This design was run with a modified .lib file in place of the original IHP SG13G2 PDK's. Gate delays, capacitances and power were changed (see the excerpt below), so these are not the results of the original IHP SG13G2. The PDK's .lef, .gds and wire RC files are unchanged.

$ cat src/rtl/sprite_loader_pkg.sv
`default_nettype none
// +--------------------------------------------------------------------------+
// | Module   : sprite_loader_pkg                                             |
// | Purpose  : Shared definitions for the sprite memory read and write paths:|
// |            memory geometry defaults, pixel type and loader FSM states.   |
// | Ports    : none (package)                                                |
// | Revision : 1.0 - initial release                                         |
// +--------------------------------------------------------------------------+
package sprite_loader_pkg;

   localparam int SPRITE_DATA_W = 16;     // RGB565 pixel word
   localparam int SPRITE_DEPTH  = 24000;  // sprite memory entries
   localparam int SPRITE_ADDR_W = 15;     // 2**15 >= 24000
   localparam int RECT_DIM_W    = 10;     // width/height field width

   typedef logic [15:0] pixel_t;

   typedef enum logic [1:0] {
      ST_IDLE  = 2'd0,
      ST_LOAD  = 2'd1,
      ST_FLUSH = 2'd2
   } loader_state_t;

endpackage
`default_nettype wire

$ cat src/rtl/sprite_rect_counter.sv
`default_nettype none
// +--------------------------------------------------------------------------+
// | Module   : sprite_rect_counter                                           |
// | Purpose  : Row-major x/y/address walker over a width x height rectangle. |
// |            Latches geometry on init, steps on advance, flags the last    |
// |            pixel of the rectangle.                                       |
// | Ports    : clk, rst (async, active-high), init, advance, base_addr,      |
// |            sprite_width, sprite_height -> addr, last                     |
// | Revision : 1.0 - initial release                                         |
// +--------------------------------------------------------------------------+
module sprite_rect_counter
   import sprite_loader_pkg::*;
#(
   parameter int ADDR_W = SPRITE_ADDR_W
) (
   input  logic                  clk,
   input  logic                  rst,
   input  logic                  init,
   input  logic                  advance,
   input  logic [ADDR_W-1:0]     base_addr,
   input  logic [RECT_DIM_W-1:0] sprite_width,
   input  logic [RECT_DIM_W-1:0] sprite_height,
   output logic [ADDR_W-1:0]     addr,
   output logic                  last
);

   logic [RECT_DIM_W-1:0] r_w;
   logic [RECT_DIM_W-1:0] r_h;
   logic [RECT_DIM_W-1:0] r_x;
   logic [RECT_DIM_W-1:0] r_y;
   logic [ADDR_W-1:0]     r_addr;
   logic                  w_x_wrap;

   // Geometry is guaranteed non-zero by the caller, so w-1 / h-1 never wrap.
   assign w_x_wrap = (r_x == r_w - 10'd1);
   assign last     = w_x_wrap && (r_y == r_h - 10'd1);
   assign addr     = r_addr;

   always_ff @(posedge clk or posedge rst) begin
      if (rst) begin
         r_w    <= '0;
         r_h    <= '0;
         r_x    <= '0;
         r_y    <= '0;
         r_addr <= '0;
      end else if (init) begin
         r_w    <= sprite_width;
         r_h    <= sprite_height;
         r_x    <= '0;
         r_y    <= '0;
         r_addr <= base_addr;
      end else if (advance) begin
         r_addr <= r_addr + 1'b1;
         if (w_x_wrap) begin
            r_x <= '0;
            r_y <= r_y + 10'd1;
         end else begin
            r_x <= r_x + 10'd1;
         end
      end
   end

endmodule
`default_nettype wire

$ cat src/rtl/sprite_loader.sv
`default_nettype none
// +--------------------------------------------------------------------------+
// | Module   : sprite_loader                                                 |
// | Purpose  : Streams pixel words (valid/ready) into a rectangular region   |
// |            of sprite RAM, row-major from base_addr, one write per cycle. |
// | Ports    : clk, rst (async, active-high), start, abort, base_addr,       |
// |            sprite_width, sprite_height, in_valid, in_data -> in_ready,   |
// |            wr_en, wr_addr, wr_data, busy, done, error                    |
// | Config   : SPRITE_LOADER_COLORKEY_EN - words equal to COLOR_KEY are      |
// |            consumed but not written.                                     |
// | Revision : 1.0 - initial release                                         |
// +--------------------------------------------------------------------------+
module sprite_loader
   import sprite_loader_pkg::*;
#(
   parameter int                DATA_W    = SPRITE_DATA_W,
   parameter int                DEPTH     = SPRITE_DEPTH,
   parameter int                ADDR_W    = SPRITE_ADDR_W,
   parameter logic [DATA_W-1:0] COLOR_KEY = '0
) (
   input  logic                  clk,
   input  logic                  rst,
   input  logic                  start,
   input  logic                  abort,
   input  logic [ADDR_W-1:0]     base_addr,
   input  logic [RECT_DIM_W-1:0] sprite_width,
   input  logic [RECT_DIM_W-1:0] sprite_height,
   input  logic                  in_valid,
   input  logic [DATA_W-1:0]     in_data,
   output logic                  in_ready,
   output logic                  wr_en,
   output logic [ADDR_W-1:0]     wr_addr,
   output logic [DATA_W-1:0]     wr_data,
   output logic                  busy,
   output logic                  done,
   output logic                  error
);

`ifdef SPRITE_LOADER_COLORKEY_EN
   localparam logic c_key_en = 1'b1;
`else
   localparam logic c_key_en = 1'b0;
`endif

   loader_state_t     r_state;
   loader_state_t     w_next_state;

   logic [19:0]       w_prod;
   logic [20:0]       w_end;
   logic              w_illegal;
   logic              w_req;
   logic              w_accept;
   logic              w_xfer;
   logic              w_keyed;
   logic              w_last;
   logic [ADDR_W-1:0] w_addr;

   logic              r_wr_en;
   logic [ADDR_W-1:0] r_wr_addr;
   logic [DATA_W-1:0] r_wr_data;
   logic              r_error;

   // Full-width bounds check: 10x10 product is 20 bits, end address 21 bits.
   assign w_prod    = 20'(sprite_width) * 20'(sprite_height);
   assign w_end     = 21'(base_addr) + 21'(w_prod);
   assign w_illegal = (sprite_width == '0) || (sprite_height == '0) ||
                      (w_end > 21'(DEPTH));

   assign w_req    = (r_state == ST_IDLE) && start;
   assign w_accept = w_req && !w_illegal;

   // A word offered in the same cycle as abort is dropped with the load.
   assign w_xfer   = (r_state == ST_LOAD) && in_valid && in_ready && !abort;
   assign w_keyed  = c_key_en && (in_data == COLOR_KEY);

   sprite_rect_counter #(
      .ADDR_W (ADDR_W)
   ) u_rect_counter (
      .clk           (clk),
      .rst           (rst),
      .init          (w_accept),
      .advance       (w_xfer),
      .base_addr     (base_addr),
      .sprite_width  (sprite_width),
      .sprite_height (sprite_height),
      .addr          (w_addr),
      .last          (w_last)
   );

   // State register
   always_ff @(posedge clk or posedge rst) begin
      if (rst) begin
         r_state <= ST_IDLE;
      end else begin
         r_state <= w_next_state;
      end
   end

   // Next-state logic
   always_comb begin
      w_next_state = r_state;
      case (r_state)
         ST_IDLE: begin
            if (w_accept) w_next_state = ST_LOAD;
         end
         ST_LOAD: begin
            if (abort)                w_next_state = ST_IDLE;
            else if (w_xfer && w_last) w_next_state = ST_FLUSH;
         end
         ST_FLUSH: begin
            w_next_state = ST_IDLE;
         end
         default: begin
            w_next_state = ST_IDLE;
         end
      endcase
   end

   // Output decode (from the state register only)
   always_comb begin
      in_ready = 1'b0;
      busy     = 1'b0;
      done     = 1'b0;
      case (r_state)
         ST_LOAD: begin
            in_ready = 1'b1;
            busy     = 1'b1;
         end
         ST_FLUSH: begin
            busy = 1'b1;
            done = 1'b1;
         end
         default: begin
            in_ready = 1'b0;
         end
      endcase
   end

   // Write port and error pulse, one cycle behind the accepting edge
   always_ff @(posedge clk or posedge rst) begin
      if (rst) begin
         r_wr_en   <= 1'b0;
         r_wr_addr <= '0;
         r_wr_data <= '0;
         r_error   <= 1'b0;
      end else begin
         r_wr_en <= w_xfer && !w_keyed;
         r_error <= w_req && w_illegal;
         if (w_xfer) begin
            r_wr_addr <= w_addr;
            r_wr_data <= in_data;
         end
      end
   end

   assign wr_en   = r_wr_en;
   assign wr_addr = r_wr_addr;
   assign wr_data = r_wr_data;
   assign error   = r_error;

endmodule
`default_nettype wire

$ cat config.mk
export PLATFORM = ihp-sg13g2
export DESIGN_NAME = sprite_loader
export DESIGN_NICKNAME = d
export VERILOG_FILES = /design/src/rtl/sprite_loader_pkg.sv /design/src/rtl/sprite_rect_counter.sv /design/src/rtl/sprite_loader.sv
export SDC_FILE = /design/constraint.sdc
export NUM_CORES = 1
export LEC_CHECK = 0
export BUFFER_PORTS_ARGS = -buffer_cell sg13g2_buf_2
export CAP_MARGIN = 20
export CELL_PAD_IN_SITES_DETAIL_PLACEMENT = 0
export CELL_PAD_IN_SITES_GLOBAL_PLACEMENT = 1
export CORE_ASPECT_RATIO = 1.1
export CORE_MARGIN = 17
export CORE_UTILIZATION = 45
export CTS_CLUSTER_DIAMETER = 100
export CTS_CLUSTER_SIZE = 7
export DETAILED_ROUTE_END_ITERATION = 16
export HOLD_SLACK_MARGIN = 0.05
export LIB_FILES = /design/modified/sg13g2_stdcell_typ_1p20V_25C.lib
export PLACE_DENSITY_LB_ADDON = 0.1
export SYNTH_ARGS = -nofsm -noshare
export SYNTH_HDL_FRONTEND = slang
export SYNTH_SLANG_ARGS = --single-unit
$ cat constraint.sdc
create_clock -name clk -period 5 [get_ports clk]
set_input_delay 0.25 -clock clk [delete_from_list [all_inputs] [get_ports clk]]
set_output_delay 0.25 -clock clk [all_outputs]
set_load 0.1 [all_outputs]
$ cat ihp-sg13g2_excerpts/config.mk
# Excerpt of ihp-sg13g2/config.mk
# A value set with ?= is a default, which the design's own settings replace.
export DONT_USE_CELLS += \
sg13g2_lgcp_1 \
sg13g2_sighold \
sg13g2_slgcp_1 \
sg13g2_dfrbp_2
export IO_PLACER_V ?= Metal2
export IO_PLACER_H ?= Metal3
export MIN_ROUTING_LAYER    ?= Metal2
export MAX_ROUTING_LAYER    ?= Metal5
$ cat ihp-sg13g2_excerpts/tech.lef
# Excerpt of ihp-sg13g2/lef/sg13g2_tech.lef
LAYER Metal2
  TYPE ROUTING ;
  DIRECTION VERTICAL ;
  PITCH 0.48 ;
  WIDTH 0.20 ;
END Metal2
LAYER Metal3
  TYPE ROUTING ;
  DIRECTION HORIZONTAL ;
  PITCH 0.42 ;
  WIDTH 0.20 ;
END Metal3
LAYER Metal4
  TYPE ROUTING ;
  DIRECTION VERTICAL ;
  PITCH 0.48 ;
  WIDTH 0.20 ;
END Metal4
LAYER Metal5
  TYPE ROUTING ;
  DIRECTION HORIZONTAL ;
  PITCH 0.42 ;
  WIDTH 0.20 ;
END Metal5
# Excerpt of ihp-sg13g2/lef/sg13g2_stdcell.lef
SITE CoreSite
  CLASS CORE ;
  SIZE 0.48 BY 3.78 ;
END CoreSite
$ cat ihp-sg13g2_excerpts/setRC.tcl
# Excerpt of ihp-sg13g2/setRC.tcl
# Resistance in kohm and capacitance in pF, per um of wire. Final timing uses extracted values instead.
set_layer_rc -layer Metal2 -resistance 2.53519E-03 -capacitance 1.69121E-04
set_layer_rc -layer Metal3 -resistance 1.54329E-03 -capacitance 1.82832E-04
set_layer_rc -layer Metal4 -resistance 6.31424E-04 -capacitance 1.66454E-04
set_layer_rc -layer Metal5 -resistance 6.84051E-04 -capacitance 8.57431E-05
set_wire_rc -signal -resistance 2.07259E-03 -capacitance 1.73072E-04
set_wire_rc -clock -resistance 2.48603E-03 -capacitance 1.44812E-04
$ cat ihp-sg13g2_excerpts/modified/cells.lib
/* modified .lib: these are not the original PDK's values */
/* An excerpt, not the whole library; the values are the modified ones that the flow read. It holds,
   for a selection of cell families, the type with the most instances after synthesis (run 1). It
   also covers part of the worst setup path after layout (run 1). Some of that path's arcs have
   their delay table, with only the index points near the path's slews and loads. Where several
   tables fit an arc's edges, the slowest sets its delay; tables that set no delay on this path are
   left out. The other tables are samples, cut to their first index points. Everything else is left
   out. */
/* /design/modified/sg13g2_stdcell_typ_1p20V_25C.lib (modified) */
library (sg13g2_stdcell_typ_1p20V_25C) {
  delay_model : table_lookup;
  capacitive_load_unit (1,pf);
  leakage_power_unit : "1pW";
  time_unit : "1ns";
  voltage_unit : "1V";
  input_threshold_pct_fall : 50;
  input_threshold_pct_rise : 50;
  nom_voltage : 1.2;
  output_threshold_pct_fall : 50;
  output_threshold_pct_rise : 50;
  slew_lower_threshold_pct_fall : 20;
  slew_lower_threshold_pct_rise : 20;
  slew_upper_threshold_pct_fall : 80;
  slew_upper_threshold_pct_rise : 80;
  power_lut_template (POWER_7x7ds1) {
    variable_1 : input_transition_time;
    variable_2 : total_output_net_capacitance;
  }
  lu_table_template (TIMING_DELAY_7x7ds1) {
    variable_1 : input_net_transition;
    variable_2 : total_output_net_capacitance;
  }
  power_lut_template (passive_POWER_7x1ds1) {
    variable_1 : input_transition_time;
  }
  cell (sg13g2_a21oi_1) {
    area : 9.072;
    cell_leakage_power : 53.8042;
    pin (Y) {
      direction : "output";
      function : "!((A1*A2)+B1)";
      max_capacitance : 0.3;
    }
    pin (A1) {
      direction : "input";
      capacitance : 0.00295364;
    }
    pin (A2) {
      direction : "input";
      capacitance : 0.0029885;
    }
    pin (B1) {
      direction : "input";
      capacitance : 0.00282072;
    }
  }
  cell (sg13g2_a221oi_1) {
    area : 14.5152;
    pin (Y) {
      direction : "output";
      function : "!((A1*A2)+(B1*B2)+C1)";
      max_capacitance : 0.3;
      timing () {
        related_pin : "B1";
        timing_sense : negative_unate;
        timing_type : combinational;
        when : "(A1 * !A2 * B2 * !C1)";
        cell_rise (TIMING_DELAY_7x7ds1) {
          index_1 ("0.0186, 0.0966, 0.174, 0.3294");
          index_2 ("0.001, 0.0234, 0.039");
          values ( \
            "0.0801659, 0.248835, 0.364381", \
            "0.102568, 0.273798, 0.389846", \
            "0.118932, 0.29561, 0.411949", \
            "0.142748, 0.337915, 0.456641" \
          );
        }
      }
    }
    pin (A1) {
      direction : "input";
      capacitance : 0.00290722;
    }
    pin (A2) {
      direction : "input";
      capacitance : 0.00294242;
    }
    pin (B1) {
      direction : "input";
      capacitance : 0.00286604;
    }
    pin (B2) {
      direction : "input";
      capacitance : 0.00296018;
    }
    pin (C1) {
      direction : "input";
      capacitance : 0.00279878;
    }
  }
  cell (sg13g2_and2_1) {
    area : 9.072;
    cell_leakage_power : 138.986;
    pin (X) {
      direction : "output";
      function : "(A*B)";
      max_capacitance : 0.3;
    }
    pin (A) {
      direction : "input";
      capacitance : 0.00279682;
    }
    pin (B) {
      direction : "input";
      capacitance : 0.00278973;
    }
  }
  cell (sg13g2_and3_2) {
    area : 12.7008;
    pin (X) {
      direction : "output";
      function : "(A*B*C)";
      max_capacitance : 0.6;
      timing () {
        related_pin : "B";
        timing_sense : positive_unate;
        timing_type : combinational;
        cell_rise (TIMING_DELAY_7x7ds1) {
          index_1 ("0.0186, 0.0966");
          index_2 ("0.001, 0.0468");
          values ( \
            "0.162266, 0.281459", \
            "0.205803, 0.325528" \
          );
        }
      }
    }
    pin (A) {
      direction : "input";
      capacitance : 0.00280991;
    }
    pin (B) {
      direction : "input";
      capacitance : 0.00277636;
    }
    pin (C) {
      direction : "input";
      capacitance : 0.00278062;
    }
  }
  cell (sg13g2_buf_1) {
    area : 7.2576;
    cell_leakage_power : 103.698;
    pin (X) {
      direction : "output";
      function : "A";
      max_capacitance : 0.3;
      timing () {
        related_pin : "A";
        timing_sense : positive_unate;
        timing_type : combinational;
        cell_fall (TIMING_DELAY_7x7ds1) {
          index_1 ("0.0966, 0.174, 0.3294");
          index_2 ("0.039, 0.0648, 0.108");
          values ( \
            "0.168231, 0.222799, 0.313989", \
            "0.188596, 0.243309, 0.334463", \
            "0.218074, 0.272849, 0.364032" \
          );
        }
      }
    }
    pin (A) {
      direction : "input";
      capacitance : 0.00301031;
    }
  }
  cell (sg13g2_dfrbpq_1) {
    area : 48.9888;
    cell_leakage_power : 495.201;
    pin (Q) {
      direction : "output";
      function : "IQ";
      max_capacitance : 0.3;
      timing () {
        related_pin : "CLK";
        timing_sense : non_unate;
        timing_type : rising_edge;
        cell_rise (TIMING_DELAY_7x7ds1) {
          index_1 ("0.0186, 0.0966, 0.174");
          index_2 ("0.001, 0.0234");
          values ( \
            "0.146933, 0.208263", \
            "0.18225, 0.24412", \
            "0.206379, 0.268135" \
          );
        }
      }
    }
    pin (CLK) {
      direction : "input";
      capacitance : 0.00332362;
      internal_power () {
        rise_power (passive_POWER_7x1ds1) {
          index_1 ("0.0186, 0.0966, 0.174");
          values ( \
            "0.012041, 0.0116199, 0.0116487" \
          );
        }
      }
    }
    pin (D) {
      direction : "input";
      capacitance : 0.00170354;
    }
    pin (RESET_B) {
      direction : "input";
      capacitance : 0.00610399;
    }
    ff (IQ,IQN) {
      clear : "RESET_B'";
      clocked_on : "CLK";
      next_state : "D";
    }
  }
  cell (sg13g2_inv_1) {
    area : 5.4432;
    cell_leakage_power : 33.3917;
    pin (Y) {
      direction : "output";
      function : "!(A)";
      max_capacitance : 0.3;
      timing () {
        related_pin : "A";
        timing_sense : negative_unate;
        timing_type : combinational;
        cell_rise (TIMING_DELAY_7x7ds1) {
          index_1 ("0.0186, 0.0966");
          index_2 ("0.001, 0.0234");
          values ( \
            "0.0183026, 0.0755582", \
            "0.0354517, 0.113367" \
          );
        }
      }
    }
    pin (A) {
      direction : "input";
      capacitance : 0.0028101;
    }
  }
  cell (sg13g2_mux2_1) {
    area : 18.144;
    cell_leakage_power : 187.218;
    pin (X) {
      direction : "output";
      function : "(!S*A0)+(S*A1)";
      max_capacitance : 0.3;
      timing () {
        related_pin : "A0";
        timing_sense : positive_unate;
        timing_type : combinational;
        cell_fall (TIMING_DELAY_7x7ds1) {
          index_1 ("0.0186, 0.0966");
          index_2 ("0.001, 0.0234");
          values ( \
            "0.124397, 0.219668", \
            "0.164842, 0.261509" \
          );
        }
      }
      internal_power () {
        related_pin : "S";
        rise_power (POWER_7x7ds1) {
          index_1 ("0.0186, 0.0966, 0.174");
          index_2 ("0.001, 0.0234, 0.039");
          values ( \
            "0.014069, 0.0146589, 0.0147015", \
            "0.0139274, 0.0144874, 0.014578", \
            "0.0138791, 0.0143293, 0.0144248" \
          );
        }
      }
    }
    pin (A0) {
      direction : "input";
      capacitance : 0.00283616;
    }
    pin (A1) {
      direction : "input";
      capacitance : 0.0029423;
    }
    pin (S) {
      direction : "input";
      capacitance : 0.00515132;
    }
  }
  cell (sg13g2_nand2_1) {
    area : 7.2576;
    cell_leakage_power : 68.2463;
    pin (Y) {
      direction : "output";
      function : "!(A*B)";
      max_capacitance : 0.3;
    }
    pin (A) {
      direction : "input";
      capacitance : 0.00297251;
    }
    pin (B) {
      direction : "input";
      capacitance : 0.00306746;
    }
  }
  cell (sg13g2_nand4_1) {
    area : 10.8864;
    pin (Y) {
      direction : "output";
      function : "!(A*B*C*D)";
      max_capacitance : 0.3;
      timing () {
        related_pin : "B";
        timing_sense : negative_unate;
        timing_type : combinational;
        cell_fall (TIMING_DELAY_7x7ds1) {
          index_1 ("0.0966, 0.174");
          index_2 ("0.001, 0.0234, 0.039");
          values ( \
            "0.114583, 0.331845, 0.476908", \
            "0.136332, 0.367682, 0.513811" \
          );
        }
      }
    }
    pin (A) {
      direction : "input";
      capacitance : 0.00295716;
    }
    pin (B) {
      direction : "input";
      capacitance : 0.00310065;
    }
    pin (C) {
      direction : "input";
      capacitance : 0.00311994;
    }
    pin (D) {
      direction : "input";
      capacitance : 0.00308932;
    }
  }
  cell (sg13g2_nor2_1) {
    area : 7.2576;
    cell_leakage_power : 75.4604;
    pin (Y) {
      direction : "output";
      function : "!(A+B)";
      max_capacitance : 0.3;
      timing () {
        related_pin : "A";
        timing_sense : negative_unate;
        timing_type : combinational;
        cell_rise (TIMING_DELAY_7x7ds1) {
          index_1 ("0.0186, 0.0966");
          index_2 ("0.001, 0.0234, 0.039");
          values ( \
            "0.0364947, 0.150438, 0.228546", \
            "0.0570812, 0.177515, 0.255885" \
          );
        }
      }
    }
    pin (A) {
      direction : "input";
      capacitance : 0.00334475;
    }
    pin (B) {
      direction : "input";
      capacitance : 0.00321097;
    }
  }
  cell (sg13g2_o21ai_1) {
    area : 9.072;
    cell_leakage_power : 83.5824;
    pin (Y) {
      direction : "output";
      function : "!((A1+A2)*B1)";
      max_capacitance : 0.3;
      timing () {
        related_pin : "A2";
        timing_sense : negative_unate;
        timing_type : combinational;
        cell_fall (TIMING_DELAY_7x7ds1) {
          index_1 ("0.0966, 0.174");
          index_2 ("0.001, 0.0234");
          values ( \
            "0.0631913, 0.170428", \
            "0.076024, 0.199629" \
          );
        }
      }
    }
    pin (A1) {
      direction : "input";
      capacitance : 0.0034727;
    }
    pin (A2) {
      direction : "input";
      capacitance : 0.00344082;
    }
    pin (B1) {
      direction : "input";
      capacitance : 0.00330592;
    }
  }
  cell (sg13g2_or2_1) {
    area : 9.072;
    cell_leakage_power : 76.9797;
    pin (X) {
      direction : "output";
      function : "(A+B)";
      max_capacitance : 0.3;
    }
    pin (A) {
      direction : "input";
      capacitance : 0.00311063;
    }
    pin (B) {
      direction : "input";
      capacitance : 0.00289437;
    }
  }
  cell (sg13g2_or3_1) {
    area : 12.7008;
    pin (X) {
      direction : "output";
      function : "(A+B+C)";
      max_capacitance : 0.3;
      timing () {
        related_pin : "C";
        timing_sense : positive_unate;
        timing_type : combinational;
        cell_rise (TIMING_DELAY_7x7ds1) {
          index_1 ("0.174, 0.3294");
          index_2 ("0.001, 0.0234, 0.039");
          values ( \
            "0.185826, 0.295636, 0.365953", \
            "0.237444, 0.352894, 0.422219" \
          );
        }
      }
    }
    pin (A) {
      direction : "input";
      capacitance : 0.00326873;
    }
    pin (B) {
      direction : "input";
      capacitance : 0.00318481;
    }
    pin (C) {
      direction : "input";
      capacitance : 0.00302788;
    }
  }
  cell (sg13g2_xnor2_1) {
    area : 14.5152;
    cell_leakage_power : 146.075;
    pin (Y) {
      direction : "output";
      function : "!(A^B)";
      max_capacitance : 0.3;
      internal_power () {
        related_pin : "B";
        rise_power (POWER_7x7ds1) {
          index_1 ("0.0186, 0.0966");
          index_2 ("0.001, 0.0234, 0.039");
          values ( \
            "0.00875013, 0.00871376, 0.00851524", \
            "0.00837922, 0.00855263, 0.00851049" \
          );
        }
      }
    }
    pin (A) {
      direction : "input";
      capacitance : 0.00550935;
    }
    pin (B) {
      direction : "input";
      capacitance : 0.00498654;
    }
  }
  cell (sg13g2_xor2_1) {
    area : 14.5152;
    pin (X) {
      direction : "output";
      function : "(A^B)";
      max_capacitance : 0.3;
      timing () {
        related_pin : "B";
        timing_sense : non_unate;
        timing_type : combinational;
        cell_rise (TIMING_DELAY_7x7ds1) {
          index_1 ("0.0186, 0.0966, 0.174");
          index_2 ("0.001, 0.0234");
          values ( \
            "0.0423227, 0.153818", \
            "0.0644349, 0.18085", \
            "0.0770834, 0.203651" \
          );
        }
      }
    }
    pin (A) {
      direction : "input";
      capacitance : 0.00563036;
    }
    pin (B) {
      direction : "input";
      capacitance : 0.0050329;
    }
  }
}
Results with the modified .lib:
### Word-level counts from Yosys, hierarchy flattened

Cells that the tools add are included.
W data, S select, Z words.

| operators by class | value |
|---|---|
| add/subtract/negate cells | 6 |
| $mul | 1 |
| order comparisons | 1 |
| equal/unequal tests | 6 |
| mux-type cells | 15 |
| reductions and logical operators | 20 |

Operators with widths:

| kind | count |
|---|---|
| $mux W10 | 6 |
| $mux W15 | 2 |
| $add A15 B20 Y21 | 1 |
| $gt A21 B15 Y1 const B | 1 |
| $add A10 B1 Y10 const B | 2 |
| $eq A10 B10 Y1 | 2 |
| $logic_not A10 Y1 | 2 |
| $mul A10 B10 Y20 | 1 |
| $sub A10 B1 Y10 const B | 2 |
| $add A15 B1 Y15 const B | 1 |
| $logic_and A1 B1 Y1 | 8 |
| $mux W2 | 3 |
| $pmux W2 S2 | 1 |
| $reduce_and A2 Y1 | 2 |
| $reduce_bool A2 Y1 | 2 |
| $mux W1 | 3 |
| $ne A3 B2 Y1 const B | 1 |
| $eq A2 B1 Y1 const B | 1 |
| $eq A2 B2 Y1 const B | 1 |
| $logic_not A1 Y1 | 2 |
| $logic_not A2 Y1 | 1 |
| $logic_or A1 B1 Y1 | 2 |
| $ne A2 B1 Y1 const B | 1 |
| $reduce_or A2 Y1 | 1 |

| word-level totals | value |
|---|---|
| register bits after elaboration | 90 |
| bits of input ports | 56 |
| output and inout bits | 36 |
| logic and storage cells | 59 |

### Depth between registers and ports, before layout

Gate-level depths: netlist (run 1).

| depth | value |
|---|---|
| word-level depth | 8 |
| mapped depth | 28 |
| gate-level depth less buffers | 18 |

### By module

Synthesis (run 1) repeated with hierarchy kept, for this count alone.

| second synthesis, totals | value |
|---|---|
| cells, all modules | 1,400 |
| area, all modules | 18,276.8 µm² |

By module, submodules not included:

| module | instances | cells an instance | area each (µm²) | seq. area each (µm²) |
|---|---|---|---|---|
| sprite_loader | 1 | 1,069 | 12,632.3 | 1,714.6 |
| sprite_rect_counter | 1 | 331 | 5,644.5 | 2,694.4 |

### Worst setup path after synthesis (run 1)

No wires, ideal clock.

| timing path | value |
|---|---|
| path kind | input to register |
| from | input sprite_height[5] |
| to | register u_rect_counter.r_w[1] |
| setup time | 0.114 ns |
| data arrival time | 3.398 ns |
| data required time | 4.886 ns |
| path slack | 1.488 ns |
| cell stages on the path | 24 |
| path buffers | 7 |
| cell sequence | buf_4 > nand2_1 > xnor2_1 > mux2_1 > buf_4 > xnor2_1 > mux2_1 > buf_4 > or4_1 > nand4_1 > xnor2_1 > and3_1 > a21oi_2 > a221oi_1 > buf_2 > o21ai_1 > nand2_1 > mux2_1 > a221oi_1 > nand4_1 > buf_4 > buf_16 > buf_16 > mux2_1 |

| on the way | value |
|---|---|
| cells in the longest elaborated chain, start to end | 6 |
| elaborated cells between the ends (all ways) | 8 |
| classes of those cells | 1 x add/sub; 1 x mul; 1 x order compare; 5 x reduce/logical |

RTL lines:

| item | RTL line | RTL |
|---|---|---|
| start: declaration | sprite_loader.sv:27 | `input logic [RECT_DIM_W-1:0] sprite_height,` |
| $mul A10 B10 Y20 | sprite_loader.sv:64 | `assign w_prod = 20'(sprite_width) * 20'(sprite_height);` |
| $add A15 B20 Y21 | sprite_loader.sv:65 | `assign w_end = 21'(base_addr) + 21'(w_prod);` |
| $gt A21 B15 Y1 | sprite_loader.sv:67 | `(w_end > 21'(DEPTH));` |
| $logic_or A1 B1 Y1 (*) | sprite_loader.sv:66 | `assign w_illegal = (sprite_width == '0) \|\| (sprite_height == '0) \|\|` |
| $logic_not A1 Y1 (*) | sprite_loader.sv:70 | `assign w_accept = w_req && !w_illegal;` |
| $logic_and A1 B1 Y1 (*) | sprite_loader.sv:70 |  |
| end signal: assignment | sprite_rect_counter.sv:47 | `r_w <= sprite_width;` |
| end: declaration | sprite_rect_counter.sv:27 | `logic [RECT_DIM_W-1:0] r_w;` |

Every way passes the cells marked *; elsewhere a longest branch is shown, timed or not.
A chain may end at the register's enable or synchronous reset.

### Worst setup path in the final report (run 1)

| timing path | value |
|---|---|
| from | input sprite_height[7] |
| to | register u_rect_counter.r_w[1] |

Same word-level chain as after synthesis.

### Use of the excerpt's cells after synthesis (run 1)

Cells by type:

| cell | count | area (µm²) |
|---|---|---|
| nand2_1 | 172 | 1,248.3 |
| xnor2_1 | 141 | 2,046.6 |
| o21ai_1 | 133 | 1,206.6 |
| dfrbpq_1 | 90 | 4,409.0 |
| mux2_1 | 86 | 1,560.4 |
| nor2_1 | 79 | 573.4 |
| a21oi_1 | 78 | 707.6 |
| and2_1 | 67 | 607.8 |
| xor2_1 | 62 | 899.9 |
| buf_1 | 61 | 442.7 |
| inv_1 | 50 | 272.2 |
| nand4_1 | 34 | 370.1 |
| a221oi_1 | 30 | 435.5 |
| or2_1 | 27 | 244.9 |
| or3_1 | 11 | 139.7 |
| and3_2 | 2 | 25.4 |
| other types (22) | 392 | 4,825.1 |
| all cells | 1,515 | 20,015.2 |

### Cell delays on the worst setup path of the routed design (run 1)

Extracted parasitics: loads include the wires, and delays are computed at the effective capacitance, not at the whole load.

| launch | value |
|---|---|
| path kind | input to register |
| arrival at the input port | 0.2500 ns |

Arc by arc:

| cell | pins | edges | input wire delay (ns) | input transition (ns) | load (pF) | cell delay (ns) | output arrival (ns) |
|---|---|---|---|---|---|---|---|
| buf_2 | A to X | rise to rise | 0.0000 | 0.0001 | 0.0186 | 0.0702 | 0.3202 |
| buf_1 | A to X | rise to rise | 0.0002 | 0.0449 | 0.0239 | 0.1216 | 0.4420 |
| buf_1 | A to X | rise to rise | 0.0002 | 0.0984 | 0.0556 | 0.2269 | 0.6691 |
| buf_1 | A to X | rise to rise | 0.0012 | 0.2194 | 0.0256 | 0.1767 | 0.8470 |
| nand2_1 | B to Y | rise to fall | 0.0001 | 0.1057 | 0.0057 | 0.0991 | 0.9462 |
| xor2_1 | B to X | fall to rise | 0.0000 | 0.0750 | 0.0139 | 0.1246 | 1.0708 |
| xnor2_1 | B to Y | rise to rise | 0.0002 | 0.1173 | 0.0373 | 0.2567 | 1.3277 |
| xnor2_1 | A to Y | rise to rise | 0.0006 | 0.2756 | 0.0120 | 0.1638 | 1.4922 |
| and3_1 | A to X | rise to rise | 0.0002 | 0.1248 | 0.0170 | 0.2476 | 1.7400 |
| o21ai_1 | A2 to Y | rise to fall | 0.0002 | 0.1147 | 0.0214 | 0.1669 | 1.9071 |
| a221oi_1 | B1 to Y | fall to rise | 0.0001 | 0.1809 | 0.0240 | 0.3020 | 2.2092 |
| or3_1 | C to X | rise to rise | 0.0004 | 0.2965 | 0.0041 | 0.2422 | 2.4518 |
| and3_2 | B to X | rise to rise | 0.0000 | 0.0598 | 0.0113 | 0.2120 | 2.6639 |
| and4_1 | D to X | rise to rise | 0.0001 | 0.0662 | 0.0091 | 0.2503 | 2.9143 |
| o21ai_1 | A1 to Y | rise to fall | 0.0001 | 0.0858 | 0.0118 | 0.1201 | 3.0345 |
| or4_1 | D to X | fall to fall | 0.0001 | 0.0907 | 0.0048 | 0.2885 | 3.3232 |
| mux2_1 | A0 to X | fall to fall | 0.0000 | 0.0757 | 0.0041 | 0.1675 | 3.4907 |
| a221oi_1 | B1 to Y | fall to rise | 0.0000 | 0.0495 | 0.0089 | 0.1488 | 3.6396 |
| nand4_1 | B to Y | rise to fall | 0.0001 | 0.1469 | 0.0078 | 0.1977 | 3.8374 |
| buf_1 | A to X | fall to fall | 0.0000 | 0.1555 | 0.0430 | 0.1919 | 4.0293 |
| buf_1 | A to X | fall to fall | 0.0007 | 0.1316 | 0.0551 | 0.2104 | 4.2405 |
| mux2_1 | S to X | fall to rise | 0.0007 | 0.1663 | 0.0022 | 0.2193 | 4.4605 |

| at the end point | value |
|---|---|
| data arrival time | 4.4605 ns |
| data required time | 5.2108 ns |
| path slack | 0.7503 ns |

Results with the modified .lib:
==> metrics.json, run 1 <==
{
  "status": {"value": "finished with violations"},
  "failing_checks": {"value": "max-fanout violations"},
  "fin_util": {"value": 46.2, "unit": "%"},
  "fin_tns_setup": {"value": 0, "unit": "ps"},
  "final_layout_size_suffix_gt1_share": {"value": 9.33, "unit": "%"},
  "worst-setup-path-type": {"value": "input pin to register"},
  "worst_r2r_path_depth": {"value": 18},
  "tritoncts": {"value": "built"},
  "grt_setup_unrepaired": {"value": "false"},
  "initial_core_util": {"value": 45.5, "unit": "%"},
  "global_route_wire_length_before_repair": {"value": 61300, "unit": "µm"},
  "clkSlewWorstSetupHoldPaths": {"value": 30, "unit": "ps"},
  "hold_path_class": {"value": "input pin to register"},
  "worst_ir_drop_vdd": {"value": 11900, "unit": "µV"},
  "dpl.hpwl": {"value": 32200, "unit": "µm"},
  "total_non_filler_cell_area_in_the_finished_layout": {"value": 20300, "unit": "µm²"},
  "fanout_violations": {"value": 1},
  "detail-route-antenna-nets": {"value": 0},
  "crit_slowest_cell": {"value": "sg13g2_a221oi_1"},
  "routed_wl": {"value": 38200, "unit": "µm"},
  "numCtsBuffers": {"value": 17},
  "fin_crit_sh": {"value": 85.0, "unit": "%"},
  "slew_violations": {"value": 0},
  "grt_start_max_net_pins": {"value": 17},
  "dr_total_vias": {"value": 9843},
  "die_y": {"value": 255, "unit": "µm"},
  "cts_sinks": {"value": 90},
  "wl_per_cell": {"value": 24.2, "unit": "µm"},
  "startpoint_class_of_the_critical_path": {"value": "input pin"},
  "yosys_register_bits": {"value": 90},
  "synthDistinctLibCells": {"value": 38},
  "synth_seq_area_share": {"value": 22.0, "unit": "%"},
  "most_common_cell_after_layout_fill_and_taps_aside": {"value": "sg13g2_nand2_1"},
  "syn_avg_cell_area": {"value": 13.2, "unit": "µm²"},
  "syn_nets": {"value": 1571},
  "initial_antenna_violation_count": {"value": 0},
  "drc": {"value": 0},
  "gp_routability_congestion": {"value": 0.490},
  "gr-usage-all-layers": {"value": 8.42, "unit": "%"},
  "design.die.area": {"value": 60000, "unit": "µm²"},
  "final_setup_violation_count": {"value": 0},
  "power_density": {"value": 295, "unit": "nW/µm²"},
  "cpMostUsedCell": {"value": "sg13g2_buf_1"},
  "top_level_ports": {"value": 92},
  "yosys_warnings": {"value": 1},
  "number_of_buffer_cells_added_on_primary_ports": {"value": 91},
  "setup_clock_skew_after_layout": {"value": 7.66, "unit": "ps"},
  "normalized_max_slew_margin": {"value": 82.7, "unit": "%"},
  "crit_path_cell_trace": {"value": "buf_2 > buf_1 > buf_1 > buf_1 > nand2_1 > xor2_1 > xnor2_1 > xnor2_1 > and3_1 > o21ai_1 > a221oi_1 > or3_1 > and3_2 > and4_1 > o21ai_1 > or4_1 > mux2_1 > a221oi_1 > nand4_1 > buf_1 > buf_1 > mux2_1"},
  "period_minus_slack": {"value": 4250, "unit": "ps"},
  "grt_pass1_vias": {"value": 9848},
  "area_growth_syn_to_layout": {"value": 1.53, "unit": "%"},
  "yosys_most_used_dff": {"value": "sg13g2_dfrbpq_1"},
  "clock.fmax": {"value": 0.235, "unit": "GHz"},
  "critical-path-max-stage-delay": {"value": 300, "unit": "ps"},
  "nets": {"value": 1628},
  "worst_ep_arrival_time": {"value": 4460, "unit": "ps"},
  "cts_hold_repair.buffers": {"value": 0},
  "globalRoute.totalOverflow": {"value": 0},
  "die_width": {"value": 235, "unit": "µm"},
  "drt_pre_antenna_iters": {"value": 4},
  "drt-vias-per-instance": {"value": 6.25},
  "synth_cell_area": {"value": 20000, "unit": "µm²"},
  "syn_inst": {"value": 1515},
  "placeable_area": {"value": 44000, "unit": "µm²"},
  "drv.max_cap_violation_count": {"value": 0},
  "ctsLongestPathBuffers": {"value": 2},
  "yosys-top-cells-area": {"value": "sg13g2_dfrbpq_1, sg13g2_xnor2_1, sg13g2_mux2_1"},
  "clock_tree.htree_level_count": {"value": 4},
  "clk-insertion-delay-late": {"value": 320, "unit": "ps"},
  "post-synth-top-area-cell": {"value": "sg13g2_dfrbpq_1"},
  "drtIter0Drc": {"value": 513},
  "detailed_place.area": {"value": 19500, "unit": "µm²"},
  "rows": {"value": 58},
  "taps": {"value": 0},
  "cts_resized": {"value": 0},
  "worst-path-max-fanout": {"value": 8},
  "hold_path_depth": {"value": 2},
  "critical_path.endpoint_type": {"value": "register"},
  "timing_hold_violations_final": {"value": 0},
  "clock_root_buffer_master": {"value": "sg13g2_buf_8"},
  "leakagePower": {"value": 1030, "unit": "nW"},
  "layout.cells.most_common_list": {"value": "sg13g2_nand2_1, sg13g2_xnor2_1, sg13g2_o21ai_1"},
  "cts_setup_buffers": {"value": 0},
  "antenna_cells_inserted": {"value": 0},
  "worstPathRequired": {"value": 5210, "unit": "ps"},
  "timing_worst_slew_pin_value": {"value": 434, "unit": "ps"},
  "yosys.area.top_type_share": {"value": 22.0, "unit": "%"}
}
synthesized netlist by cell type, types with 14 or more instances:
library cell     number
sg13g2_and2_1        67
sg13g2_nor3_1        31
sg13g2_nor2b_1       35
sg13g2_a22oi_1       33
sg13g2_inv_1         50
sg13g2_buf_4         22
sg13g2_a221oi_1      30
sg13g2_nand2b_1      31
sg13g2_nand4_1       34
sg13g2_nand2_1      172
sg13g2_a21o_1        36
sg13g2_or2_1         27
sg13g2_o21ai_1      133
sg13g2_buf_8         23
sg13g2_dfrbpq_1      90
sg13g2_nor4_1        20
sg13g2_buf_2         34
sg13g2_nand3b_1      15
sg13g2_xnor2_1      141
sg13g2_buf_1         61
sg13g2_nand2_2       14
sg13g2_a21oi_1       78
sg13g2_nand3_1       52
sg13g2_mux2_1        86
sg13g2_xor2_1        62
sg13g2_nor2_1        79
worst paths after layout:
kind	startpoint	to	slack, ps
max in group asynchronous	rst	wr_addr[3]	3760
hold / removal	in_data[5]	wr_data[5]	130
min in group asynchronous	rst	u_rect_counter.r_y[8]	200
setup / recovery	sprite_height[7]	u_rect_counter.r_w[1]	750
setup reg to reg	u_rect_counter.r_w[0]	u_rect_counter.r_y[9]	1750
hold reg to reg	wr_addr[0]	wr_addr[0]	290
flip-flops by register name, indices dropped and copies added, names as in the netlist:
register,flops
u_rect_counter.r_h,10
u_rect_counter.r_y,10
r_state,2
u_rect_counter.r_x,10
u_rect_counter.addr,15
wr_en,1
wr_addr,15
wr_data,16
u_rect_counter.r_w,10
error,1
logic make-up (layout without fill, tap and decap cells):
| family | count (synthesis) | after routing | share of synthesized area [%] |
|---|---|---|---|
| simple gates | 616 | 616 | 27.3 |
| compound gates | 319 | 319 | 16.5 |
| xor+xnor | 203 | 203 | 14.7 |
| buf+inv | 199 | 260 | 11.5 |
| flops | 90 | 90 | 22.0 |
| mux | 88 | 88 | 8.00 |
critical path: cells and delay by family:
family                 cells  cell delay [ps]
AND/OR/NAND/NOR            7             1540
AO/OA/AOI/OAI              4              740
XOR/XNOR                   3              540
multiplexers               2              390
buffers and inverters      6             1000
metrics by stage:
stage	worst slack, ps	power, mW	cells	hold slack (ps)
after CTS	769	6.02	1576	102
final	750	6.00	1576	133
after global placement	425	4.90	1553	277
after global routing	361	6.33	1576	80.5
after detailed placement	412	4.92	1553	279
after floorplan	1490	4.72	1515	319
power breakdown:
part           total, mW  switching (mW)  internal [mW]
logic               3.27            1.65           1.62
registers           1.63           0.139           1.50
clock network       1.09           0.260          0.828
total               6.00            2.05           3.95
layer usage:
metal | wire length [µm] | GRT usage, % | vias up
Metal2 | 19500 | 19.9 | 4383
Metal4 | 601 | 0.00718 | 0
Metal1 | - | - | 5335
Metal5 | 0 | 0 | -
Metal3 | 18000 | 14.3 | 125
area by class of cell:
type | count | area [µm²]
clock buffer | 23 | 804
fill | 2728 | 23700
inverter | 50 | 272
multi-input combinational | 1226 | 13300
sequential | 90 | 4410
timing repair buffer | 187 | 1520
Power figures use the tool's default switching activity.
==> run 2: changes to the inputs <==
==> constraint.sdc (replaced) <==
create_clock -name clk -period 3.95 [get_ports clk]
set_input_delay 0.1975 -clock clk [delete_from_list [all_inputs] [get_ports clk]]
set_output_delay 0.1975 -clock clk [all_outputs]
set_load 0.1 [all_outputs]
Results with the modified .lib:
==> metrics.json, run 2 (synthesis gave the netlist of run 1 again) <==
{
  "tritoncts": {"value": "built"},
  "power_switching": {"value": 2.62, "unit": "mW", "change": "+28%"},
  "placeable_area": {"value": 44000, "unit": "µm²", "change": "unchanged"},
  "taps": {"value": 0, "change": "unchanged"},
  "detail-route-antenna-nets": {"value": 0, "change": "unchanged"},
  "metal3_length": {"value": 18500, "unit": "µm", "change": "+2.5%"},
  "final_layout_size_suffix_gt1_share": {"value": 11.2, "unit": "%", "change": "+1.9 points"},
  "worst_ir_drop_vdd": {"value": 14000, "unit": "µV", "change": "+17%"},
  "p_seq_share": {"value": 26.8, "unit": "%", "change": "-0.5 points"},
  "setup_clock_skew_after_layout": {"value": 4.69, "unit": "ps", "change": "-2.98 ps"},
  "p_int": {"value": 5.09, "unit": "mW", "change": "+29%"},
  "power_frac_comb": {"value": 55.2, "unit": "%", "change": "+0.6 points"},
  "numCtsBuffers": {"value": 25, "change": "+8"},
  "antenna_cells_inserted": {"value": 0, "change": "unchanged"},
  "period_minus_slack": {"value": 3590, "unit": "ps"},
  "cts_hold_repair.buffers": {"value": 0, "change": "unchanged"},
  "clock_tree.htree_level_count": {"value": 4, "change": "unchanged"},
  "design.die.area": {"value": 60000, "unit": "µm²", "change": "unchanged"},
  "top_level_ports": {"value": 92, "change": "unchanged"},
  "route.metal4.wl": {"value": 502, "unit": "µm", "change": "-16%"},
  "rows": {"value": 58, "change": "unchanged"},
  "die_width": {"value": 235, "unit": "µm", "change": "unchanged"},
  "hold_path_depth": {"value": 2, "change": "unchanged"},
  "fin_util": {"value": 47.4, "unit": "%", "change": "+1.2 points"},
  "fin_hold_ws": {"value": 113, "unit": "ps", "change": "-19.5 ps"},
  "worst-path-max-fanout": {"value": 8, "change": "unchanged"},
  "timing_hold_violations_final": {"value": 0, "change": "unchanged"},
  "clk-insertion-delay-late": {"value": 300, "unit": "ps", "change": "-20 ps"},
  "fanout_violations": {"value": 0, "change": "-1"},
  "fin_crit_sh": {"value": 90.8, "unit": "%"},
  "finish.cell_count_without_fillers": {"value": 1644, "change": "+4.3%"},
  "worst_r2r_path_depth": {"value": 18, "change": "unchanged"},
  "largest_register_ffs": {"value": 16, "change": "unchanged"},
  "switching_share": {"value": 34.0, "unit": "%", "change": "-0.19 points"},
  "globalRoute.totalOverflow": {"value": 0, "change": "unchanged"},
  "worstPathRequired": {"value": 4130, "unit": "ps", "change": "-1080 ps"},
  "die_y": {"value": 255, "unit": "µm", "change": "unchanged"},
  "drtIter0Drc": {"value": 462, "change": "-9.9%"},
  "number_of_buffer_cells_added_on_primary_ports": {"value": 91, "change": "unchanged"},
  "slew_violations": {"value": 0, "change": "unchanged"},
  "status": {"value": "completed"},
  "grt_start_max_net_pins": {"value": 9, "change": "-8"},
  "post-place-cells": {"value": 1610, "change": "+3.7%"},
  "initial_core_util": {"value": 45.5, "unit": "%", "change": "unchanged"},
  "dr_total_vias": {"value": 10100, "change": "+2.6%"},
  "grt_pass1_vias": {"value": 10100, "change": "+2.7%"},
  "worst-setup-path-type": {"value": "input pin to register"},
  "drt_pre_antenna_iters": {"value": 4, "change": "unchanged"},
  "most_common_cell_after_layout_fill_and_taps_aside": {"value": "sg13g2_nand2_1"},
  "area_growth_syn_to_layout": {"value": 4.20, "unit": "%"},
  "initial_antenna_violation_count": {"value": 0, "change": "unchanged"},
  "nets": {"value": 1696, "change": "+4.2%"},
  "grt_setup_unrepaired": {"value": "false"},
  "cts_resized": {"value": 0, "change": "unchanged"},
  "normalized_max_slew_margin": {"value": 83.4, "unit": "%", "change": "+0.67 points"},
  "power_density": {"value": 370, "unit": "nW/µm²", "change": "+25%"},
  "cts_setup_buffers": {"value": 0, "change": "unchanged"},
  "gp_routability_congestion": {"value": 0.487, "change": "-0.71%"},
  "drv.max_cap_violation_count": {"value": 0, "change": "unchanged"},
  "worst_ep_arrival_time": {"value": 3770, "unit": "ps", "change": "-690 ps"},
  "leakagePower": {"value": 1010, "unit": "nW", "change": "-1.6%"},
  "drt-vias-per-instance": {"value": 6.14, "change": "-1.7%"},
  "clock_root_buffer_master": {"value": "sg13g2_buf_8"},
  "metal2_length": {"value": 20500, "unit": "µm", "change": "+4.8%"},
  "cts_sinks": {"value": 90, "change": "unchanged"},
  "power.clock.fraction": {"value": 18.0, "unit": "%", "change": "-0.2 points"},
  "hold_path_class": {"value": "input pin to register"},
  "dpl.hpwl": {"value": 32800, "unit": "µm", "change": "+2.0%"},
  "layout.cells.most_common_list": {"value": "sg13g2_nand2_1, sg13g2_xnor2_1, sg13g2_o21ai_1"},
  "global_route_wire_length_before_repair": {"value": 62900, "unit": "µm", "change": "+2.6%"},
  "critical_path.endpoint_type": {"value": "register"},
  "wl_per_cell": {"value": 24.0, "unit": "µm", "change": "-0.84%"},
  "clock.fmax": {"value": 0.279, "unit": "GHz"},
  "startpoint_class_of_the_critical_path": {"value": "input pin"},
  "drc": {"value": 0, "change": "unchanged"},
  "routed_wl": {"value": 39500, "unit": "µm", "change": "+3.4%"},
  "timing_worst_slew_pin_value": {"value": 417, "unit": "ps", "change": "-16.9 ps"},
  "clkSlewWorstSetupHoldPaths": {"value": 30, "unit": "ps", "change": "about the same"},
  "ctsLongestPathBuffers": {"value": 3, "change": "+1"},
  "fin_tns_setup": {"value": 0, "unit": "ps", "change": "unchanged"},
  "gr-usage-all-layers": {"value": 8.58, "unit": "%", "change": "+0.17 points"},
  "final_setup_violation_count": {"value": 0, "change": "unchanged"}
}
## run 2: cell types whose count changed in the layout (fill, tap and decap cells not counted)
| cell | before | now |
|---|---|---|
| sg13g2_buf_1 | 95 | 126 |
| sg13g2_buf_16 | 16 | 8 |
| sg13g2_buf_2 | 98 | 123 |
| sg13g2_buf_4 | 0 | 3 |
| sg13g2_buf_8 | 1 | 18 |
## run 2: final timing paths
path                                                to  slack [ps]                  start
worst max-delay path            u_rect_counter.addr[1]         360        sprite_width[0]
worst min-delay path                        wr_data[5]         110             in_data[5]
worst max register to register   u_rect_counter.r_y[9]         620  u_rect_counter.r_w[1]
worst min register to register              wr_addr[0]         290             wr_addr[0]
max in group asynchronous       u_rect_counter.addr[1]        2930                    rst
min in group asynchronous                  wr_addr[11]         220                    rst
## run 2: worst max-delay path: stages
cell and delay, ps:
sg13g2_buf_2 100, sg13g2_buf_1 160, sg13g2_nand2_1 100, sg13g2_xor2_1 140, sg13g2_xnor2_1 130, sg13g2_xnor2_1 210
sg13g2_mux2_1 330, sg13g2_or4_1 360, sg13g2_nand4_1 80, sg13g2_xnor2_1 90, sg13g2_and3_1 240, sg13g2_a21oi_2 50
sg13g2_a221oi_1 200, sg13g2_o21ai_1 180, sg13g2_nand2_1 80, sg13g2_mux2_1 220, sg13g2_a221oi_1 150, sg13g2_nand4_1 210
sg13g2_buf_4 150, sg13g2_buf_1 150, sg13g2_mux2_1 210
## run 2: through the flow
step | setup slack [ps] | power, mW | instance area [µm²]
floorplan | 490 | 5.98 | 20000
global placement | -15.7 | 6.29 | 20000
detailed placement | -15.5 | 6.33 | 20000
CTS | 290 | 7.73 | 20800
global route | 23.3 | 8.12 | 20900
finish | 363 | 7.71 | 20900
## run 2: layout make-up
cell class,count,area [µm²]
Fill cell,2745,23100
Multi-Input combinational cell,1226,13300
Sequential cell,90,4410
Timing Repair Buffer,247,2040
Clock buffer,31,818
Inverter,50,272
## run 2: layer usage
layer   vias up  global-route usage, %  part of all wire [%]
Metal5        -                      0                0.0025
Metal4        2                      0                   1.3
Metal3      105                   14.5                    47
Metal2     4508                   20.4                    52
Metal1     5483                      -                     -
## run 2: power by group through the flow
stage | registers [mW] | logic, mW | clock network, mW
global placement | 2.07 | 4.21 | 0
floorplan | 2.55 | 3.43 | 0
detailed placement | 2.08 | 4.24 | 0
global route | 2.10 | 4.57 | 1.44
CTS | 2.07 | 4.26 | 1.40
finish | 2.07 | 4.25 | 1.39
==> run 3: changes to the inputs <==
--- a/config.mk
+++ b/config.mk
@@ -11,13 +11,15 @@
 export CELL_PAD_IN_SITES_GLOBAL_PLACEMENT = 1
 export CORE_ASPECT_RATIO = 1.1
 export CORE_MARGIN = 17
-export CORE_UTILIZATION = 45
+export CORE_UTILIZATION = 40
 export CTS_CLUSTER_DIAMETER = 100
 export CTS_CLUSTER_SIZE = 7
 export DETAILED_ROUTE_END_ITERATION = 16
 export HOLD_SLACK_MARGIN = 0.05
 export LIB_FILES = /design/modified/sg13g2_stdcell_typ_1p20V_25C.lib
+export MAX_ROUTING_LAYER = Metal4
 export PLACE_DENSITY_LB_ADDON = 0.1
+export SLEW_MARGIN = 15
 export SYNTH_ARGS = -nofsm -noshare
 export SYNTH_HDL_FRONTEND = slang
 export SYNTH_SLANG_ARGS = --single-unit
Results with the modified .lib:
==> metrics.json, run 3 (synthesis gave the netlist of run 1 again) <==
{
  "routed_wl": {"value": 40800, "unit": "µm", "change": "+3.4%"},
  "numCtsBuffers": {"value": 17, "change": "-32%"},
  "startpoint_class_of_the_critical_path": {"value": "input pin"},
  "post-place-cells": {"value": 1630, "change": "+1.2%"},
  "timing_worst_slew_pin_value": {"value": 434, "unit": "ps", "change": "+17.5 ps"},
  "cts_hold_repair.buffers": {"value": 0, "change": "unchanged"},
  "worstSetupStartpoint": {"value": "sprite_height[7]"},
  "layout.cells.most_common_list": {"value": "sg13g2_nand2_1, sg13g2_buf_1, sg13g2_xnor2_1"},
  "top_level_ports": {"value": 92, "change": "unchanged"},
  "clkSlewWorstSetupHoldPaths": {"value": 30, "unit": "ps", "change": "about the same"},
  "taps": {"value": 0, "change": "unchanged"},
  "area_growth_syn_to_layout": {"value": 5.26, "unit": "%"},
  "fanout_violations": {"value": 1, "change": "+1"},
  "fin_tns_setup": {"value": 0, "unit": "ps", "change": "unchanged"},
  "slew_violations": {"value": 0, "change": "unchanged"},
  "wl_per_cell": {"value": 24.6, "unit": "µm", "change": "+2.6%"},
  "timing_hold_violations_final": {"value": 0, "change": "unchanged"},
  "drv.max_cap_violation_count": {"value": 0, "change": "unchanged"},
  "ctsLongestPathBuffers": {"value": 2, "change": "-1"},
  "detail-route-antenna-nets": {"value": 0, "change": "unchanged"},
  "hold_path_class": {"value": "input pin to register"},
  "critical_path.endpoint_type": {"value": "register"},
  "normalized_max_slew_margin": {"value": 82.7, "unit": "%", "change": "-0.70 points"},
  "drt_pre_antenna_iters": {"value": 4, "change": "unchanged"},
  "crit_path_cell_trace": {"value": "buf_2 > buf_1 > nand4_1 > o21ai_1 > xor2_1 > xnor2_1 > a22oi_1 > or2_1 > or2_1 > a221oi_1 > xnor2_1 > nand2b_1 > a22oi_1 > o21ai_1 > or4_1 > mux2_1 > a221oi_1 > nand4_1 > buf_4 > buf_1 > mux2_1"},
  "initial_core_util": {"value": 40.8, "unit": "%", "change": "-4.7 points"},
  "post-route-worst-setup-slack": {"value": 373, "unit": "ps", "change": "+9.76 ps"},
  "hold_path_depth": {"value": 4, "change": "+2"},
  "globalRoute.totalOverflow": {"value": 0, "change": "unchanged"},
  "dpl.hpwl": {"value": 34400, "unit": "µm", "change": "+4.9%"},
  "nets": {"value": 1709, "change": "+0.77%"},
  "period_minus_slack": {"value": 3580, "unit": "ps", "change": "-9.76 ps"},
  "tritoncts": {"value": "built"},
  "placeable_area": {"value": 49000, "unit": "µm²", "change": "+11%"},
  "most_common_cell_after_layout_fill_and_taps_aside": {"value": "sg13g2_nand2_1"},
  "dr_total_vias": {"value": 10100, "change": "+0.51%"},
  "timing.critical_path.max_delay_family": {"value": "simple AND/OR/NAND/NOR gates"},
  "power_density": {"value": 370, "unit": "nW/µm²", "change": "+0.13%"},
  "final_layout_size_suffix_gt1_share": {"value": 10.6, "unit": "%", "change": "-0.57 points"},
  "clock_root_buffer_master": {"value": "sg13g2_buf_8"},
  "worst_ep_arrival_time": {"value": 3780, "unit": "ps", "change": "about the same"},
  "number_of_buffer_cells_added_on_primary_ports": {"value": 91, "change": "unchanged"},
  "levels_on_crit_path": {"value": 21, "change": "unchanged"},
  "crit_slowest_cell": {"value": "sg13g2_or4_1"},
  "fin_util": {"value": 43.0, "unit": "%", "change": "-4.4 points"},
  "setup_clock_skew_after_layout": {"value": 3.63, "unit": "ps", "change": "-1.06 ps"},
  "leakagePower": {"value": 1200, "unit": "nW", "change": "+19%"},
  "fin_crit_sh": {"value": 90.6, "unit": "%", "change": "-0.25 points"},
  "worst_ir_drop_vdd": {"value": 7530, "unit": "µV", "change": "-46%"},
  "clock_tree.htree_level_count": {"value": 4, "change": "unchanged"},
  "grt_start_max_net_pins": {"value": 17, "change": "+8"},
  "die_y": {"value": 269, "unit": "µm", "change": "+5.3%"},
  "critical-path-max-stage-delay": {"value": 290, "unit": "ps", "change": "-70 ps"},
  "gr-usage-all-layers": {"value": 11.2, "unit": "%", "change": "+2.6 points"},
  "critical_path.reg2reg.startpoint": {"value": "u_rect_counter.r_w[0]"},
  "antenna_cells_inserted": {"value": 0, "change": "unchanged"},
  "rows": {"value": 61, "change": "+5.2%"},
  "design.die.area": {"value": 66400, "unit": "µm²", "change": "+11%"},
  "worst-path-max-fanout": {"value": 8, "change": "unchanged"},
  "worst_r2r_path_depth": {"value": 18, "change": "unchanged"},
  "total_non_filler_cell_area_in_the_finished_layout": {"value": 21100, "unit": "µm²", "change": "+1.0%"},
  "gp_routability_congestion": {"value": 0.593, "change": "+22%"},
  "clock.fmax": {"value": 0.280, "unit": "GHz", "change": "+0.27%"},
  "failing_checks": {"value": "max-fanout violations"},
  "detailed_place.area": {"value": 20200, "unit": "µm²", "change": "+1.1%"},
  "drtIter0Drc": {"value": 488, "change": "+5.6%"},
  "die_width": {"value": 247, "unit": "µm", "change": "+5.2%"},
  "power.total": {"value": 7.80, "unit": "mW", "change": "+1.1%"},
  "clk-insertion-delay-late": {"value": 320, "unit": "ps", "change": "+20 ps"},
  "drc": {"value": 0, "change": "unchanged"},
  "endpoint": {"value": "u_rect_counter.addr[10]"},
  "global_route_wire_length_before_repair": {"value": 65000, "unit": "µm", "change": "+3.5%"},
  "cts_sinks": {"value": 90, "change": "unchanged"},
  "final_setup_violation_count": {"value": 0, "change": "unchanged"},
  "fin_hold_ws": {"value": 83.5, "unit": "ps", "change": "-29.9 ps"},
  "largest_register_ffs": {"value": 16, "change": "unchanged"},
  "drt-vias-per-instance": {"value": 6.12, "change": "-0.28%"},
  "worstPathRequired": {"value": 4150, "unit": "ps", "change": "+20 ps"},
  "reg2reg_setup_slack": {"value": 760, "unit": "ps", "change": "+140 ps"},
  "worst-path-buf-inv": {"value": 4, "change": "unchanged"},
  "r2r_end": {"value": "u_rect_counter.r_y[9]"},
  "status": {"value": "finished with violations"},
  "place_ws": {"value": -61.6, "unit": "ps", "change": "-46.1 ps"},
  "grt_pass1_vias": {"value": 10300, "change": "+1.8%"},
  "worst-setup-path-type": {"value": "input pin to register"},
  "finish.cell_count_without_fillers": {"value": 1657, "change": "+0.79%"},
  "initial_antenna_violation_count": {"value": 0, "change": "unchanged"}
}
[run 3: cell types whose count changed in the layout (fill, tap and decap cells not counted), sizes merged]
cell / delta
buf: +13
[run 3: timing repair]
action | in CTS | in global routing
setup endpoints to repair | 0 | 32
hold endpoints to repair | 0 | 0
setup buffers | 0 | 4
gates resized for setup | 0 | 3
[run 3: worst min path at each step]
| stage | startpoint | endpoint | slack, ps |
|---|---|---|---|
| CTS | in_data[3] | wr_data[3] | 60 |
| detailed placement | wr_addr[0] | wr_addr[0] | 280 |
| floorplan | r_state[1] | error | 320 |
| global route | in_data[2] | wr_data[2] | 60 |
| global placement | wr_addr[0] | wr_addr[0] | 280 |
| finish | abort | r_state[0] | 80 |
[run 3: final cells by class]
| class | count | area (µm²) |
|---|---|---|
| Fill cell | 3147 | 28000 |
| Timing Repair Buffer | 268 | 2270 |
| Clock buffer | 23 | 804 |
| Inverter | 50 | 272 |
| Sequential cell | 90 | 4410 |
| Multi-Input combinational cell | 1226 | 13300 |
[run 3: where the power goes]
part / switching [mW] / internal, mW
sequential: 0.173 / 1.89
combinational: 2.13 / 2.22
clock: 0.328 / 1.05
[run 3: routing by layer]
| metal | vias to the layer above | wire length (µm) | track usage (%) |
|---|---|---|---|
| Metal5 | - | 0 | - |
| Metal4 | 0 | 620 | 0.0913 |
| Metal3 | 117 | 19200 | 13.8 |
| Metal2 | 4531 | 21000 | 19.1 |
| Metal1 | 5501 | - | - |
[run 3: worst min-delay path, cell delays in order]
cell,delay (ps)
sg13g2_buf_2,50
sg13g2_nor2b_1,30
sg13g2_inv_1,30
sg13g2_o21ai_1,60
